This run uses the ASAP7 PDK with modified .lib files. The gates' delay, capacitance and power values were changed, so the results differ from those of the original ASAP7. The other PDK files (.lef, .gds, wire RC) are unchanged.

File: src/rtl/regfile_wb_arbiter.sv
// regfile_wb_arbiter: shares the register-file write port between the in-order
// writeback stage and a long-latency unit. It tracks pending long destinations
// to stall decode on RAW/WAW hazards, and buffers long results in a small FIFO.
// Optional build macro ARB_TRACE_EN adds $display tracing of rf writes and stalls.
module regfile_wb_arbiter #(
  parameter int unsigned NREG       = 32,
  parameter int unsigned AW         = 5,
  parameter int unsigned DW         = 32,
  parameter int unsigned FIFO_DEPTH = 2,
  parameter int unsigned STARVE_MAX = 4
) (
  input  logic            clk,
  input  logic            rst,
  input  logic            issue_valid,
  input  logic            issue_long,
  input  logic [AW-1:0]   issue_dest,
  input  logic [AW-1:0]   id_rs,
  input  logic [AW-1:0]   id_rt,
  output logic            stall,
  input  logic            wb_valid,
  input  logic [AW-1:0]   wb_reg,
  input  logic [DW-1:0]   wb_data,
  output logic            wb_ready,
  input  logic            lu_valid,
  input  logic [AW-1:0]   lu_reg,
  input  logic [DW-1:0]   lu_data,
  output logic            lu_ready,
  output logic            rf_reg_write,
  output logic [AW-1:0]   rf_write_reg,
  output logic [DW-1:0]   rf_write_data,
  output logic [NREG-1:0] pending
);

  localparam int unsigned PW = $clog2(FIFO_DEPTH);
  localparam int unsigned SW = $clog2(STARVE_MAX + 1);
  localparam logic [SW-1:0] STARVE_LIM = SW'(STARVE_MAX);

  typedef enum logic [1:0] {GNT_NONE, GNT_WB, GNT_LU} gnt_e;

  logic [AW-1:0]   fifo_reg_q  [FIFO_DEPTH];
  logic [DW-1:0]   fifo_data_q [FIFO_DEPTH];
  logic [PW:0]     wr_ptr_q, wr_ptr_d, rd_ptr_q, rd_ptr_d;
  logic [SW-1:0]   starve_q, starve_d;
  logic [NREG-1:0] pending_q, pending_d;
  logic            rf_we_q, rf_we_d;
  logic [AW-1:0]   rf_reg_q, rf_reg_d;
  logic [DW-1:0]   rf_data_q, rf_data_d;
  logic            fifo_empty, fifo_full, starved, push, pop, issue_set;
  gnt_e            gnt;

  assign fifo_empty    = (wr_ptr_q == rd_ptr_q);
  assign fifo_full     = (wr_ptr_q[PW] != rd_ptr_q[PW]) &&
                         (wr_ptr_q[PW-1:0] == rd_ptr_q[PW-1:0]);
  assign lu_ready      = !fifo_full;
  assign pending       = pending_q;
  assign rf_reg_write  = rf_we_q;
  assign rf_write_reg  = rf_reg_q;
  assign rf_write_data = rf_data_q;

  // Decode hazard detection against outstanding long-latency destinations.
  always_comb begin
    stall = 1'b0;
    if (id_rs != '0 && pending_q[id_rs]) stall = 1'b1;
    if (id_rt != '0 && pending_q[id_rt]) stall = 1'b1;
    if (issue_valid && issue_long && issue_dest != '0 && pending_q[issue_dest])
      stall = 1'b1;
    issue_set = issue_valid && issue_long && !stall && issue_dest != '0;
  end

  // Write-port arbitration, FIFO pointer, starvation and scoreboard next state.
  always_comb begin
    starved  = !fifo_empty && (starve_q == STARVE_LIM);
    gnt      = GNT_NONE;
    if (starved)          gnt = GNT_LU;
    else if (wb_valid)    gnt = GNT_WB;
    else if (!fifo_empty) gnt = GNT_LU;
    wb_ready = !starved;
    pop      = (gnt == GNT_LU);
    // Register-0 results complete the handshake but are dropped here.
    push     = lu_valid && lu_ready && lu_reg != '0;

    wr_ptr_d = push ? wr_ptr_q + 1'b1 : wr_ptr_q;
    rd_ptr_d = pop  ? rd_ptr_q + 1'b1 : rd_ptr_q;

    starve_d = starve_q;
    if (fifo_empty || pop)                          starve_d = '0;
    else if (gnt == GNT_WB && starve_q != STARVE_LIM) starve_d = starve_q + 1'b1;

    // Clear is applied before set so a same-edge issue to the register wins.
    pending_d = pending_q;
    if (pop)       pending_d[fifo_reg_q[rd_ptr_q[PW-1:0]]] = 1'b0;
    if (issue_set) pending_d[issue_dest] = 1'b1;
    pending_d[0] = 1'b0;

    rf_we_d   = 1'b0;
    rf_reg_d  = rf_reg_q;
    rf_data_d = rf_data_q;
    case (gnt)
      GNT_WB: begin
        rf_we_d   = (wb_reg != '0);
        rf_reg_d  = wb_reg;
        rf_data_d = wb_data;
      end
      GNT_LU: begin
        rf_we_d   = 1'b1;
        rf_reg_d  = fifo_reg_q[rd_ptr_q[PW-1:0]];
        rf_data_d = fifo_data_q[rd_ptr_q[PW-1:0]];
      end
      default: ;
    endcase
  end

  // Control state and registered write-port outputs.
  always_ff @(posedge clk or posedge rst) begin
    if (rst) begin
      wr_ptr_q  <= '0;
      rd_ptr_q  <= '0;
      starve_q  <= '0;
      pending_q <= '0;
      rf_we_q   <= 1'b0;
      rf_reg_q  <= '0;
      rf_data_q <= '0;
    end else begin
      wr_ptr_q  <= wr_ptr_d;
      rd_ptr_q  <= rd_ptr_d;
      starve_q  <= starve_d;
      pending_q <= pending_d;
      rf_we_q   <= rf_we_d;
      rf_reg_q  <= rf_reg_d;
      rf_data_q <= rf_data_d;
    end
  end

  // FIFO storage; contents are qualified by the pointers, so no reset is needed.
  always_ff @(posedge clk) begin
    if (push) begin
      fifo_reg_q[wr_ptr_q[PW-1:0]]  <= lu_reg;
      fifo_data_q[wr_ptr_q[PW-1:0]] <= lu_data;
    end
  end

`ifdef ARB_TRACE_EN
  logic trace_src_lu_q;

  // Remember which source produced the write currently on the rf port.
  always_ff @(posedge clk or posedge rst) begin
    if (rst) trace_src_lu_q <= 1'b0;
    else     trace_src_lu_q <= (gnt == GNT_LU);
  end

  // Trace rf writes and decode stalls.
  always @(posedge clk) begin
    if (!rst && rf_we_q)
      $display("arb: rf write src=%s reg=%0d data=%h",
               trace_src_lu_q ? "LU" : "WB", rf_reg_q, rf_data_q);
    if (!rst && stall)
      $display("arb: stall rs=%0d rt=%0d pending=%h", id_rs, id_rt, pending_q);
  end
`endif

endmodule
File: config.mk
export PLATFORM = asap7
export DESIGN_NAME = regfile_wb_arbiter
export DESIGN_NICKNAME = d
export VERILOG_FILES = /design/src/rtl/regfile_wb_arbiter.sv
export SDC_FILE = /design/constraint.sdc
export NUM_CORES = 1
export LEC_CHECK = 0
export ABC_AREA = 1
export ABC_CLOCK_PERIOD_IN_PS = 590
export BC_NLDM_LIB_FILES = /design/modified/asap7sc7p5t_AO_RVT_FF_nldm_211120.lib /design/modified/asap7sc7p5t_INVBUF_RVT_FF_nldm_220122.lib /design/modified/asap7sc7p5t_OA_RVT_FF_nldm_211120.lib /design/modified/asap7sc7p5t_SIMPLE_RVT_FF_nldm_211120.lib /design/modified/asap7sc7p5t_SEQ_RVT_FF_nldm_220123.lib
export BUFFER_PORTS_ARGS = -buffer_cell BUFx2_ASAP7_75t_R
export CORE_MARGIN = 1.2
export CORE_UTILIZATION = 40
export CORNER = BC
export CTS_BUF_LIST = BUFx16f_ASAP7_75t_R
export DETAILED_ROUTE_END_ITERATION = 6
export PLACE_DENSITY = 0.71
export RECOVER_POWER = 100
export SETUP_SLACK_MARGIN = 50.0
export SYNTH_ARGS = -nofsm -noshare
export SYNTH_HDL_FRONTEND = slang
export SYNTH_SLANG_ARGS = --single-unit
export TNS_END_PERCENT = 1
File: constraint.sdc
# times in ps, capacitances in fF
create_clock -name clk -period 590 [get_ports clk]
set_clock_uncertainty 20 [all_clocks]
set_input_delay 0 -clock clk [delete_from_list [all_inputs] [get_ports clk]]
set_output_delay 0 -clock clk [all_outputs]
set_load 1 [all_outputs]
File: asap7_excerpts/config.mk
# Excerpt of asap7/config.mk
# The design's config.mk overrides what is set with ?=.
export DONT_USE_CELLS          = *x1p*_ASAP7* *xp*_ASAP7*
export DONT_USE_CELLS          += SDF* ICG*
export PLACE_DENSITY ?= 0.60
export MIN_ROUTING_LAYER       ?= M2
export MIN_CLK_ROUTING_LAYER   ?= M4
export MAX_ROUTING_LAYER       ?= M7
File: asap7_excerpts/tech.lef
# Excerpt of asap7/lef/asap7_tech_1x_201209.lef
LAYER M2
  TYPE ROUTING ;
  DIRECTION HORIZONTAL ;
  WIDTH 0.018 ;
  PITCH 0.045 0.036 ;
END M2
LAYER M3
  TYPE ROUTING ;
  DIRECTION VERTICAL ;
  PITCH 0.036 ;
  WIDTH 0.018 ;
END M3
LAYER M4
  TYPE ROUTING ;
  DIRECTION HORIZONTAL ;
  PITCH 0.048 ;
  WIDTH 0.024 ;
END M4
LAYER M5
  TYPE ROUTING ;
  DIRECTION VERTICAL ;
  PITCH 0.048 ;
  WIDTH 0.024 ;
END M5
LAYER M6
  TYPE ROUTING ;
  DIRECTION HORIZONTAL ;
  PITCH 0.064 ;
  WIDTH 0.032 ;
END M6
LAYER M7
  TYPE ROUTING ;
  DIRECTION VERTICAL ;
  PITCH 0.064 ;
  WIDTH 0.032 ;
  TYPE ROUTING ;
  DIRECTION VERTICAL ;
END M7
# Excerpt of asap7/lef/asap7sc7p5t_28_R_1x_220121a.lef
SITE asap7sc7p5t
  CLASS CORE ;
  SIZE 0.054 BY 0.270 ;
END asap7sc7p5t
File: asap7_excerpts/setRC.tcl
# Excerpt of asap7/setRC.tcl
# kohm/um and fF/um, for estimates until the routed wires are extracted.
set_layer_rc -layer M2 -resistance 4.62311E-02 -capacitance 1.84542E-01
set_layer_rc -layer M3 -resistance 3.63251E-02 -capacitance 1.53955E-01
set_layer_rc -layer M4 -resistance 2.03083E-02 -capacitance 1.89434E-01
set_layer_rc -layer M5 -resistance 1.93005E-02 -capacitance 1.71593E-01
set_layer_rc -layer M6 -resistance 1.18619E-02 -capacitance 1.76146E-01
set_layer_rc -layer M7 -resistance 1.25311E-02 -capacitance 1.47030E-01
set_wire_rc -signal -resistance 3.23151E-02 -capacitance 1.73323E-01
set_wire_rc -clock -resistance 5.13971E-02 -capacitance 1.44549E-01
File: asap7_excerpts/modified/cells.lib
/* modified .lib: these are not the original PDK's values */
/* Excerpt of the modified library that the flow read. Cells: for some kinds of gate, the type with
   the most instances after synthesis of the first run. It also covers part of the worst setup path
   after layout of the first run. Some of that path's arcs have their delay table, with only the
   index points near the path's slews and loads. Of an arc's conditions, only those that set its
   delay on the path are kept. Further tables are examples, with their first few index points only.
   Units and nominal conditions, the same in each file, are given once. Everything else is left out.
   */
/* /design/modified/asap7sc7p5t_AO_RVT_FF_nldm_211120.lib (modified) */
library (asap7sc7p5t_AO_RVT_FF_nldm_211120) {
  delay_model : table_lookup;
  capacitive_load_unit (1,ff);
  leakage_power_unit : "1pW";
  time_unit : "1ps";
  voltage_unit : "1V";
  nom_voltage : 0.77;
  lu_table_template (delay_template_7x7_x1) {
    variable_1 : input_net_transition;
    variable_2 : total_output_net_capacitance;
  }
  cell (AO21x1_ASAP7_75t_R) {
    area : 0.08748;
    leakage_power () {
      value : 144.347;
    }
    pin (Y) {
      direction : output;
      function : "(A1 * A2) + (B)";
      max_capacitance : 46.08;
      timing () {
        related_pin : "B";
        timing_sense : positive_unate;
        timing_type : combinational;
        when : "(!A1 * A2)";
        cell_fall (delay_template_7x7_x1) {
          index_1 ("5, 10");
          index_2 ("0.72, 1.44, 2.88");
          values ( \
            "11.3893, 13.0484, 15.9306", \
            "12.2365, 13.8969, 16.7706" \
          );
        }
      }
    }
    pin (A1) {
      direction : input;
      capacitance : 0.725409;
      rise_capacitance : 0.725409;
      fall_capacitance : 0.715568;
    }
    pin (A2) {
      direction : input;
      capacitance : 0.741982;
      rise_capacitance : 0.741982;
      fall_capacitance : 0.741781;
    }
    pin (B) {
      direction : input;
      capacitance : 0.742322;
      rise_capacitance : 0.733377;
      fall_capacitance : 0.742322;
    }
  }
}
/* /design/modified/asap7sc7p5t_INVBUF_RVT_FF_nldm_220122.lib (modified) */
library (asap7sc7p5t_INVBUF_RVT_FF_nldm_211120) {
  lu_table_template (delay_template_7x7_x1) {
    variable_1 : input_net_transition;
    variable_2 : total_output_net_capacitance;
  }
  cell (BUFx2_ASAP7_75t_R) {
    area : 0.0729;
    leakage_power () {
      value : 181.785;
    }
    pin (Y) {
      direction : output;
      function : "A";
      max_capacitance : 92.16;
      timing () {
        related_pin : "A";
        timing_sense : positive_unate;
        timing_type : combinational;
        cell_fall (delay_template_7x7_x1) {
          index_1 ("5, 10, 20");
          index_2 ("1.44, 2.88");
          values ( \
            "16.6099, 19.3508", \
            "18.6409, 21.3839", \
            "22.5167, 25.2705" \
          );
        }
      }
    }
    pin (A) {
      direction : input;
      capacitance : 0.732843;
      rise_capacitance : 0.732843;
      fall_capacitance : 0.732417;
    }
  }
  cell (INVx1_ASAP7_75t_R) {
    area : 0.04374;
    leakage_power () {
      value : 69.4725;
    }
    pin (Y) {
      direction : output;
      function : "!A";
      max_capacitance : 46.08;
      timing () {
        related_pin : "A";
        timing_sense : negative_unate;
        timing_type : combinational;
        cell_fall (delay_template_7x7_x1) {
          index_1 ("40, 80");
          index_2 ("23.04, 46.08");
          values ( \
            "51.2786, 91.5998", \
            "60.8887, 101.587" \
          );
        }
      }
    }
    pin (A) {
      direction : input;
      capacitance : 0.622182;
      rise_capacitance : 0.622147;
      fall_capacitance : 0.622182;
    }
  }
}
/* /design/modified/asap7sc7p5t_OA_RVT_FF_nldm_211120.lib (modified) */
library (asap7sc7p5t_OA_RVT_FF_nldm_211120) {
  lu_table_template (delay_template_7x7_x1) {
    variable_1 : input_net_transition;
    variable_2 : total_output_net_capacitance;
  }
  power_lut_template (power_template_7x7_x1) {
    variable_1 : input_transition_time;
    variable_2 : total_output_net_capacitance;
  }
  cell (OA211x2_ASAP7_75t_R) {
    area : 0.11664;
    pin (Y) {
      direction : output;
      function : "(A1 * B * C) + (A2 * B * C)";
      max_capacitance : 92.16;
      timing () {
        related_pin : "A2";
        timing_sense : positive_unate;
        timing_type : combinational;
        cell_fall (delay_template_7x7_x1) {
          index_1 ("160, 320");
          index_2 ("1.44, 2.88");
          values ( \
            "53.3726, 56.6086", \
            "71.5161, 75.0971" \
          );
        }
      }
    }
    pin (A1) {
      direction : input;
      capacitance : 0.638576;
      rise_capacitance : 0.633234;
      fall_capacitance : 0.638576;
    }
    pin (A2) {
      direction : input;
      capacitance : 0.673094;
      rise_capacitance : 0.672679;
      fall_capacitance : 0.673094;
    }
    pin (B) {
      direction : input;
      capacitance : 0.51568;
      rise_capacitance : 0.51568;
      fall_capacitance : 0.507743;
    }
    pin (C) {
      direction : input;
      capacitance : 0.527768;
      rise_capacitance : 0.527768;
      fall_capacitance : 0.518188;
    }
  }
  cell (OA21x2_ASAP7_75t_R) {
    area : 0.10206;
    leakage_power () {
      value : 150.359;
    }
    pin (Y) {
      direction : output;
      function : "(A1 * B) + (A2 * B)";
      max_capacitance : 92.16;
      internal_power () {
        related_pin : "B";
        when : "(!A1 * A2)";
        rise_power (power_template_7x7_x1) {
          index_1 ("5, 10, 20");
          index_2 ("1.44, 2.88, 5.76");
          values ( \
            "0.302907, 0.316925, 0.332546", \
            "0.294676, 0.307764, 0.324215", \
            "0.288041, 0.297406, 0.303176" \
          );
        }
      }
    }
    pin (A1) {
      direction : input;
      capacitance : 0.729661;
      rise_capacitance : 0.719942;
      fall_capacitance : 0.729661;
    }
    pin (A2) {
      direction : input;
      capacitance : 0.765218;
      rise_capacitance : 0.765218;
      fall_capacitance : 0.765137;
    }
    pin (B) {
      direction : input;
      capacitance : 0.750859;
      rise_capacitance : 0.750859;
      fall_capacitance : 0.742517;
    }
  }
}
/* /design/modified/asap7sc7p5t_SIMPLE_RVT_FF_nldm_211120.lib (modified) */
library (asap7sc7p5t_SIMPLE_RVT_FF_nldm_250407) {
  lu_table_template (delay_template_7x7) {
    variable_1 : input_net_transition;
    variable_2 : total_output_net_capacitance;
  }
  power_lut_template (power_template_7x7) {
    variable_1 : input_transition_time;
    variable_2 : total_output_net_capacitance;
  }
  cell (AND2x2_ASAP7_75t_R) {
    area : 0.08748;
    cell_leakage_power : 144.395;
    leakage_power () {
      value : 144.395;
    }
    pin (Y) {
      direction : output;
      function : "(A * B)";
      max_capacitance : 92.16;
      timing () {
        related_pin : "A";
        timing_sense : positive_unate;
        timing_type : combinational;
        cell_rise (delay_template_7x7) {
          index_1 ("5, 10, 20");
          index_2 ("1.44, 2.88, 5.76");
          values ( \
            "14.953, 17.5134, 21.9301", \
            "15.9511, 18.509, 22.9199", \
            "17.7323, 20.3038, 24.7278" \
          );
        }
      }
    }
    pin (A) {
      direction : input;
      capacitance : 0.475043;
      rise_capacitance : 0.475043;
      fall_capacitance : 0.465558;
    }
    pin (B) {
      direction : input;
      capacitance : 0.484689;
      rise_capacitance : 0.483957;
      fall_capacitance : 0.484689;
    }
  }
  cell (NAND2x1_ASAP7_75t_R) {
    area : 0.08748;
    cell_leakage_power : 94.1994;
    leakage_power () {
      value : 94.1994;
    }
    pin (Y) {
      direction : output;
      function : "(!A) + (!B)";
      max_capacitance : 46.08;
      timing () {
        related_pin : "A";
        timing_sense : negative_unate;
        timing_type : combinational;
        cell_rise (delay_template_7x7) {
          index_1 ("20, 40, 80");
          index_2 ("1.44, 2.88, 5.76, 11.52, 23.04");
          values ( \
            "12.6342, 16.137, 22.7486, 35.86, 61.9577", \
            "16.8324, 21.3965, 28.8014, 41.913, 68.0156", \
            "22.9338, 28.9451, 38.628, 53.9942, 80.2185" \
          );
        }
      }
      internal_power () {
        related_pin : "B";
        rise_power (power_template_7x7) {
          index_1 ("5, 10");
          index_2 ("0.72, 1.44");
          values ( \
            "0.398848, 0.436069", \
            "0.363773, 0.396066" \
          );
        }
      }
    }
    pin (A) {
      direction : input;
      capacitance : 1.04661;
      rise_capacitance : 1.04661;
      fall_capacitance : 1.01395;
    }
    pin (B) {
      direction : input;
      capacitance : 1.04813;
      rise_capacitance : 1.04657;
      fall_capacitance : 1.04813;
    }
  }
  cell (NOR2x1_ASAP7_75t_R) {
    area : 0.08748;
    cell_leakage_power : 63.7633;
    leakage_power () {
      value : 63.7633;
    }
    pin (Y) {
      direction : output;
      function : "(!A * !B)";
      max_capacitance : 46.08;
      timing () {
        related_pin : "A";
        timing_sense : negative_unate;
        timing_type : combinational;
        cell_rise (delay_template_7x7) {
          index_1 ("5, 10");
          index_2 ("0.72, 1.44, 2.88");
          values ( \
            "5.97205, 7.63477, 10.8868", \
            "7.04476, 8.76055, 12.0289" \
          );
        }
      }
    }
    pin (A) {
      direction : input;
      capacitance : 0.99139;
      rise_capacitance : 0.958003;
      fall_capacitance : 0.99139;
    }
    pin (B) {
      direction : input;
      capacitance : 1.00481;
      rise_capacitance : 1.00481;
      fall_capacitance : 1.00303;
    }
  }
  cell (OR3x1_ASAP7_75t_R) {
    area : 0.08748;
    cell_leakage_power : 136.877;
    leakage_power () {
      value : 136.877;
    }
    pin (Y) {
      direction : output;
      function : "(A) + (B) + (C)";
      max_capacitance : 46.08;
      timing () {
        related_pin : "A";
        timing_sense : positive_unate;
        timing_type : combinational;
        cell_rise (delay_template_7x7) {
          index_1 ("5, 10");
          index_2 ("0.72, 1.44");
          values ( \
            "9.48625, 11.4628", \
            "10.8226, 12.8016" \
          );
        }
      }
    }
    pin (A) {
      direction : input;
      capacitance : 0.568715;
      rise_capacitance : 0.568715;
      fall_capacitance : 0.567646;
    }
    pin (B) {
      direction : input;
      capacitance : 0.533473;
      rise_capacitance : 0.52327;
      fall_capacitance : 0.533473;
    }
    pin (C) {
      direction : input;
      capacitance : 0.562253;
      rise_capacitance : 0.550852;
      fall_capacitance : 0.562253;
    }
  }
  cell (TIEHIx1_ASAP7_75t_R) {
    area : 0.04374;
    cell_leakage_power : 1.83347;
    leakage_power () {
      value : 1.83347;
    }
    pin (H) {
      direction : output;
      function : "1";
    }
  }
  cell (XNOR2x2_ASAP7_75t_R) {
    area : 0.16038;
    cell_leakage_power : 189.869;
    leakage_power () {
      value : 189.869;
    }
    pin (Y) {
      direction : output;
      function : "(A * B) + (!A * !B)";
      max_capacitance : 92.16;
      timing () {
        related_pin : "A";
        timing_sense : non_unate;
        timing_type : combinational;
        cell_rise (delay_template_7x7) {
          index_1 ("5, 10");
          index_2 ("1.44, 2.88");
          values ( \
            "17.2103, 19.0922", \
            "18.1693, 20.0557" \
          );
        }
      }
    }
    pin (A) {
      direction : input;
      capacitance : 1.08224;
      rise_capacitance : 1.07583;
      fall_capacitance : 1.08224;
    }
    pin (B) {
      direction : input;
      capacitance : 1.01434;
      rise_capacitance : 1.01434;
      fall_capacitance : 0.918217;
    }
  }
}
/* /design/modified/asap7sc7p5t_SEQ_RVT_FF_nldm_220123.lib (modified) */
library (asap7sc7p5t_SEQ_RVT_FF_nldm_220123) {
  lu_table_template (delay_template_7x7) {
    variable_1 : input_net_transition;
    variable_2 : total_output_net_capacitance;
  }
  power_lut_template (passive_power_template_7x1) {
    variable_1 : input_transition_time;
  }
  cell (DFFASRHQNx1_ASAP7_75t_R) {
    area : 0.37908;
    leakage_power () {
      value : 390.876;
    }
    pin (QN) {
      direction : output;
      function : "IQN";
      max_capacitance : 46.08;
      timing () {
        related_pin : "CLK";
        timing_sense : non_unate;
        timing_type : rising_edge;
        cell_fall (delay_template_7x7) {
          index_1 ("10, 20");
          index_2 ("1.44, 2.88, 5.76");
          values ( \
            "38.1999, 43.948, 52.7117", \
            "40.7442, 46.5002, 55.2643" \
          );
        }
      }
    }
    pin (CLK) {
      direction : input;
      capacitance : 0.608814;
      rise_capacitance : 0.608814;
      fall_capacitance : 0.608579;
      internal_power () {
        when : "(!D * !RESETN * !SETN * !QN)";
        rise_power (passive_power_template_7x1) {
          index_1 ("5, 10, 20");
          values ( \
            "0.58872, 0.580202, 0.571951" \
          );
        }
      }
    }
    pin (D) {
      direction : input;
      capacitance : 0.754349;
      rise_capacitance : 0.754349;
      fall_capacitance : 0.750818;
    }
    pin (RESETN) {
      direction : input;
      capacitance : 0.97152;
      rise_capacitance : 0.97152;
      fall_capacitance : 0.968367;
    }
    pin (SETN) {
      direction : input;
      capacitance : 1.409;
      rise_capacitance : 1.40615;
      fall_capacitance : 1.409;
    }
    ff (IQN,IQNN) {
      clear : "!SETN";
      clocked_on : "CLK";
      next_state : "!D";
      preset : "!RESETN";
    }
  }
}
(results with the modified .lib)
# Use of the excerpt's cells after synthesis of the first run
# synth_cell_usage
cell	count	area_um2
NAND2x1	214	18.721
OA21x2	103	10.512
INVx1	97	4.243
AO21x1	85	7.436
DFFASRHQNx1	76	28.810
AND2x2	50	4.374
BUFx2	36	2.624
NOR2x1	22	1.925
OA211x2	10	1.166
XNOR2x2	3	0.481
OR3x1	3	0.262
TIEHIx1	1	0.044
other types (24)	286	50.505
total	986	131.103

# Cell delays on the worst setup path of the routed design of the first run
# Extracted parasitics: loads include the wires, and delays are computed at the effective capacitance, not at the whole load.
# layout_launch
kind	reg-to-reg
launch_clk_at_ps	67.1
# layout_arcs
cell	arc	edge_in_out	input_wire_delay_ps	in_slew_ps	fanout	load_fF	arc_delay_ps
DFFASRHQNx1	CLK to QN	rise to fall	0.0	13.7	3	2.74	44.2
NAND2x1	A to Y	fall to rise	0.2	24.1	3	2.62	16.5
OAI21x1	A2 to Y	rise to fall	0.2	20.2	2	2.11	11.8
NAND2x1	A to Y	fall to rise	0.1	32.6	11	10.36	36.6
INVx1	A to Y	rise to fall	0.6	60.9	71	78.41	120.9
OA211x2	A2 to Y	fall to fall	38.4	353.2	1	1.03	74.2
BUFx2	A to Y	fall to fall	0.1	17.8	1	0.87	20.6
AO21x1	B to Y	fall to fall	0.1	7.2	1	0.76	11.8
BUFx2	A to Y	fall to fall	0.1	8.2	1	0.88	16.8
# layout_path_end
arrival_ps	460.3
required_time_ps	629.1
slack_ps	168.8

(results with the modified .lib)
==> flow_summary.ini, run 1 <==
[run_status]
status = finished with violations
violations = max-capacitance violations, max-slew violations

[sta]
max_slew_margin_pct = -43.3
fin_crit_ps = 421
min_period_over_period_pct = 71.4
fin_hold_ws_ps = 1.43
setup_viol = 0
rsz0062_at_grt = false
fin_setup_tns_ps = 0
drv_slew = 223
max_clock_freq_ghz = 2.37
worstMarginPinSlew_ps = 458
final_hold_viol_count = 0

[place]
dpl_cell_area_um2 = 144
post-place-cells = 1299
io_buffers = 166
gp_congestion = 0.569
place_hpwl_um = 2180

[floorplan]
dieHeight_um = 20.5
io_pins = 168
design.core.area_um2 = 321
start_util_pct = 40.8
fp-row-count = 66
die-area_um2 = 420
dieWidth_um = 20.5

[detailed_routing]
vias_per_cell = 6.68
route.detailed.wl_per_inst_um = 2.12
drc = 0
firstDrtPassIters = 4
wl_um = 3710
route.vias.total = 11700
drt-initial-drc-count = 183
drtAntennaViolNets = 0

[clock_tree]
clock_latency_ps = 68
cts_setup_buffers = 0
clkTransAtPathRegs_ps = 15
tritoncts = done
numCtsBuffers = 17
htree_levels = 4
clock_path_buffers = 2
clock-root-buffer = BUFx16f
cts.sinks = 150

[cells_and_area]
nets = 1702
final_cell_mix = BUFx2 (589), NAND2x1 (214), OA21x2 (103)
num-fill-cells = 1434
antennaDiodeCount = 0
area.growth.synth_to_final_pct = 40.4
largest_reg_flops = 64
stdcell_count = 1752
design_area_um2 = 184
multiInputGateArea_um2 = 69.3
layout_commonest_cell = BUFx2
drive_above_1_share_pct = 51.4
regArea_um2 = 50.4

[worst_setup_path]
worstSetupStartpointType = flop
critPathMaxFanout = 71
critPathSlowestCell = INVx1
cp.required_ps = 629
cp_cell_sequence = NAND2x1 -> OAI21x1 -> NAND2x1 -> INVx1 -> OA211x2 -> BUFx2 -> AO21x1 -> BUFx2
cp_slowest_stage_delay_ps = 121
end_kind = flop
crit_buf_inv = 3
critPathArrivalTime_ps = 460
path_class = flop to flop
cp_top_family = buffers and inverters

[global_routing]
grt_max_degree = 76
grt_overflow_total = 0
grt_pass1_vias = 10200
grt_usage_pct = 9.81
grt_pass1_wl_um = 5200

[pwr]
p_comb_share_pct = 50.6
ir_drop_uv = 8400
p_seq_share_pct = 31.9
swShare_pct = 27.0
p_int_mw = 2.95
power_mw = 4.05
power_frac_clock_pct = 17.6
switching_power_mw = 1.09
leakagePower_nw = 180
p_per_area_mw_per_mm2 = 22000

[synth]
synth_area_leaders = DFFASRHQNx1 (22%), DFFHQNx1 (16%), NAND2x1 (14%), OA21x2 (8.0%), AO31x2 (5.7%)
synthCells = 986
synth_cell_types = 36
synth_area_leader_cell = DFFASRHQNx1
synth_top_area_share_pct = 22.0
yosysSeqAreaShare_pct = 38.4
synth_area_um2 = 131
synth-seq-cells = 150
ys.warnings.count = 1
synth.avg_cell_area_um2 = 0.133

[worst_hold_path]
min_path_type = input port to flop

[job]
maxCapViolations = 4
-- per-layer routing --
layer,up-vias,wire length [um],global-route usage (%)
M1,4408,-,-
M2,6274,1230,21.0
M3,843,1920,20.7
M4,172,390,2.84
M5,0,173,3.02
M6,0,0,0
M7,-,0,0
-- per-stage QoR --
step	setup slack (ps)	utilization, %
finish	169	57.3
global route	155	57.3
floorplan	361	-
detailed placement	251	44.9
CTS	244	53.9
global placement	255	44.9
-- worst register-to-register path, stage by stage, from the launching register on --
cell and delay, ps:
DFFASRHQNx1 44, NAND2x1 17, OAI21x1 12, NAND2x1 37, INVx1 121, OA211x2 113, BUFx2 21, AO21x1 12
BUFx2 17
-- final timing paths --
path	start	to	slack (ps)	depth (start not counted)
min reg2reg	pending[24]	pending[24]	21	2
min in group asynchronous	rst	rf_write_data[23]	9	6
min	issue_long	pending[17]	1	5
max reg2reg	starve_q[0]	rf_write_data[20]	169	8
max in group asynchronous	rst	rd_ptr_q[1]	457	6
max	starve_q[0]	rf_write_data[20]	169	8
-- power by group through the flow --
stage	combinational (mW)	clock, mW	sequential, mW
floorplan	1.33	0	1.30
global placement	1.53	0	1.31
detailed placement	1.53	0	1.31
CTS	1.78	0.710	1.29
global route	2.10	0.727	1.30
finish	2.05	0.710	1.29
-- area by class of cell --
cell class / instances / area share [%]
Tap cell: 132 / 2.09
Clock inverter: 15 / 2.08
Sequential cell: 150 / 27.4
Tie cell: 77 / 1.83
Inverter: 105 / 2.61
Multi-Input combinational cell: 666 / 37.7
Clock buffer: 17 / 2.96
Timing Repair Buffer: 590 / 23.4
-- repair_timing --
item	CTS	global route
hold endpoints to repair	171	87
hold buffers	267	154
gates resized for setup	0	0
-- kinds of logic after synthesis --
group,after synthesis,share of synthesized area [%]
xor gates and xnor gates,7,0.867
DFF,150,38.4
and+or+nand+nor,325,22.2
buffers and inverters,168,8.53
other,2,0.0667
AOI/OAI and AO/OA,334,29.9
-- synth_stat cells --
master	count
INVx1	97
AO22x1	22
AO21x1	85
AND3x2	1
AND2x2	50
OA21x2	103
DFFHQNx1	74
AOI22x1	2
NAND3x1	5
OR3x1	3
INVx6	1
TIELOx1	1
OA211x2	10
NOR2x1	22
OA22x2	2
OR5x1	2
NAND2x1	214
INVx2	5
INVx4	2
AND3x1	26
BUFx2	36
NOR2x2	1
XNOR2x2	3
BUFx4f	3
AO31x2	32
BUFx6f	7
BUFx3	12
XOR2x2	3
BUFx12f	5
OAI21x1	14
NOR3x2	1
AOI21x1	63
DFFASRHQNx1	76
OAI22x1	1
TIEHIx1	1
XNOR2x1	1
(Power assumes the default switching activity.)
==> run 2: changes to the inputs <==
--- a/config.mk
+++ b/config.mk
@@ -5,8 +5,8 @@
 export SDC_FILE = /design/constraint.sdc
 export NUM_CORES = 1
 export LEC_CHECK = 0
-export ABC_AREA = 1
-export ABC_CLOCK_PERIOD_IN_PS = 590
+export ABC_AREA = 0
+export ABC_CLOCK_PERIOD_IN_PS = 393
 export BC_NLDM_LIB_FILES = /design/modified/asap7sc7p5t_AO_RVT_FF_nldm_211120.lib /design/modified/asap7sc7p5t_INVBUF_RVT_FF_nldm_220122.lib /design/modified/asap7sc7p5t_OA_RVT_FF_nldm_211120.lib /design/modified/asap7sc7p5t_SIMPLE_RVT_FF_nldm_211120.lib /design/modified/asap7sc7p5t_SEQ_RVT_FF_nldm_220123.lib
 export BUFFER_PORTS_ARGS = -buffer_cell BUFx2_ASAP7_75t_R
 export CORE_MARGIN = 1.2
@@ -14,7 +14,7 @@
 export CORNER = BC
 export CTS_BUF_LIST = BUFx16f_ASAP7_75t_R
 export DETAILED_ROUTE_END_ITERATION = 6
-export PLACE_DENSITY = 0.71
+export PLACE_DENSITY = 0.72
 export RECOVER_POWER = 100
 export SETUP_SLACK_MARGIN = 50.0
 export SYNTH_ARGS = -nofsm -noshare
==> constraint.sdc (replaced) <==
# times in ps, capacitances in fF
create_clock -name clk -period 393 [get_ports clk]
set_clock_uncertainty 20 [all_clocks]
set_input_delay 0 -clock clk [delete_from_list [all_inputs] [get_ports clk]]
set_output_delay 0 -clock clk [all_outputs]
set_load 1 [all_outputs]
(results with the modified .lib)
==> run 2 against run 1 <==
The run ends with max-slew violations unresolved; routed wire length shrank 9.3%; die area fell by 6.7%; global-route usage fell by 0.60 points; flip-flop and latch count unchanged; first-iteration DRC count increased by 52%; sequential power increased by 64%; via count down 4.4%; sequential share of layout area is 2.0 points higher; worst hold slack got worse by 0.93 ps; synthesized cell count down 2.8%; register-to-register slack lost 120 ps; critical endpoint is now fifo_data_q[1][27]; largest power group unchanged.
==> flow_summary.ini, run 2 <==
[cells_and_area]
drive_above_1_share_pct = 48.7
num-fill-cells = 1364
antennaDiodeCount = 0
regArea_um2 = 50.4
layout_commonest_cell = BUFx2
final_cell_mix = BUFx2 (573), AO21x1 (133), INVx1 (126)
nets = 1659
largest_reg_flops = 64
fin_util_pct = 58.1
multiInputGateArea_um2 = 59.8
area.growth.synth_to_final_pct = 41.3
design_area_um2 = 171

[clock_tree]
cts_resized = 0
numCtsBuffers = 17
clkTransAtPathRegs_ps = 14
clock_latency_ps = 71
tritoncts = done
cts.sinks = 150
clock_path_buffers = 2
htree_levels = 4
clock-root-buffer = BUFx16f

[synth]
synth_ff_type = DFFASRHQNx1
async_reset_ff_share_pct = 50.7
yosysSeqAreaShare_pct = 41.6
synth_most_common_cell = AO21x1
synthCells = 958
synth_area_um2 = 121
synth_top_area_share_pct = 23.8
yosys-top-cells-count = AO21x1 (133), INVx1 (123), NOR2x1 (100)
synth_cell_types = 38
synth-seq-cells = 150
synth_area_leaders = DFFASRHQNx1 (24%), DFFHQNx1 (18%), AO21x1 (9.6%), NOR2x1 (7.2%), OA211x2 (5.4%)
synth.avg_cell_area_um2 = 0.127
synth_area_leader_cell = DFFASRHQNx1
ys.warnings.count = 1

[global_routing]
grt_usage_pct = 9.21
grt_pass1_vias = 9776
grt_pass1_wl_um = 4710
grt_overflow_total = 0
grt_max_degree = 77

[sta]
drv_slew = 77
final_hold_viol_count = 0
min_period_over_period_pct = 87.0
rsz0062_at_grt = false
setup_viol = 0
fin_crit_ps = 342
worstMarginPinSlew_ps = 392
max_slew_margin_pct = -22.4
fin_setup_tns_ps = 0
max_clock_freq_ghz = 2.92
fin_hold_ws_ps = 0.501

[detailed_routing]
wl_um = 3360
vias_per_cell = 6.57
m3_length_um = 1700
top_layer_used = M5
drt-initial-drc-count = 278
drt-m2-wl_um = 1190
route.vias.total = 11200
firstDrtPassIters = 4
route.detailed.wl_per_inst_um = 1.97
drtAntennaViolNets = 0
drc = 0
wl_m4_um = 366

[floorplan]
io_pins = 168
dieHeight_um = 19.8
die-area_um2 = 392
fp-row-count = 63
dieWidth_um = 19.8
design.core.area_um2 = 295
start_util_pct = 41.1

[worst_setup_path]
r2r.worst_path.cells = 8
worstSetupStartpointType = flop
cp_top_family = simple AND/OR/NAND/NOR gates
rrSetupSlack_ps = 51
cp_cell_sequence = XNOR2x2 -> NAND2x1 -> AND3x1 -> AND2x2 -> BUFx2 -> NOR2x1 -> AO21x1 -> BUFx2
critPathSlowestCell = BUFx2
cp.depth = 8
cp.required_ps = 433
critPathArrivalTime_ps = 382
critPathMaxFanout = 33
crit_buf_inv = 2
r2r_end = fifo_data_q[1][27]
end_kind = flop
cp_slowest_stage_delay_ps = 81
r2r-start = rd_ptr_q[0]
path_class = flop to flop
crit_top_cell = BUFx2

[pwr]
p_per_area_mw_per_mm2 = 35900
leakagePower_nw = 176
power_mw = 6.15
ir_drop_uv = 12600

[worst_hold_path]
min_to = pending[5]
min_path_type = input port to flop
hp-start = issue_dest[2]
whs_path_depth = 5

[place]
gp_congestion = 0.556
io_buffers = 166
place_hpwl_um = 1990
dpl_cell_area_um2 = 136

[job]
maxCapViolations = 0

[run_status]
status = finished with violations
violations = max-slew violations
==> run 2: layout make-up <==
class / instances / area share [%]
Multi-Input combinational cell: 620 / 34.9
Tap cell: 126 / 2.15
Tie cell: 77 / 1.97
Sequential cell: 150 / 29.4
Clock buffer: 17 / 3.18
Timing Repair Buffer: 575 / 24.5
Clock inverter: 15 / 0.732
Inverter: 123 / 3.15
==> run 2: power breakdown <==
part / switching (mW) / internal, mW / total, mW / leakage (nW)
clock: 0.305 / 0.694 / 0.999 / 13.0
sequential: 0.239 / 1.88 / 2.12 / 41.9
combinational: 1.10 / 1.93 / 3.03 / 121
==> run 2: how the worst max path moves through the flow <==
stage,start,endpoint,slack [ps]
after floorplan,rd_ptr_q[0],rf_write_data[0],153
after global placement,rd_ptr_q[0],fifo_data_q[1][27],112
after detailed placement,rd_ptr_q[0],fifo_data_q[1][19],106
after CTS,rd_ptr_q[0],fifo_data_q[1][25],92
after global routing,rd_ptr_q[0],fifo_data_q[1][27],38
final,rd_ptr_q[0],fifo_data_q[1][27],51
==> run 2: metrics by stage <==
step           cells  setup WS [ps]
5_1_grt         1703           38.0
2_1_floorplan   1033            153
3_5_place_dp    1269            106
3_3_place_gp    1269            112
4_1_cts         1563           91.7
6_report        1703           51.1
==> run 2: layer usage <==
layer / global-route usage (%) / vias to the layer above
M7: 0 / -
M5: 2.43 / 0
M4: 2.83 / 108
M2: 20.9 / 5957
M1: - / 4328
M6: 0 / 0
M3: 18.8 / 792
==> run 2: timing repair <==
action	in CTS	in global routing
endpoints found under the hold margin	224	145
setup buffers	0	0
hold buffers	262	140
endpoints found under the setup margin	0	0
==> run 2: cell families after synthesis <==
group	synth area share, %
AND/OR/NAND/NOR	24.2
AO/OA/AOI/OAI	24.3
buffers and inverters	8.79
flip-flops	41.6
XOR/XNOR	1.06
other	0.0722
==> run 2: worst register-to-register path: stages (launching register included) <==
cell and delay [ps]:
DFFASRHQNx1 58, XNOR2x2 30, NAND2x1 11, AND3x1 24, AND2x2 60, BUFx2 84, NOR2x1 23, AO21x1 14
BUFx2 17
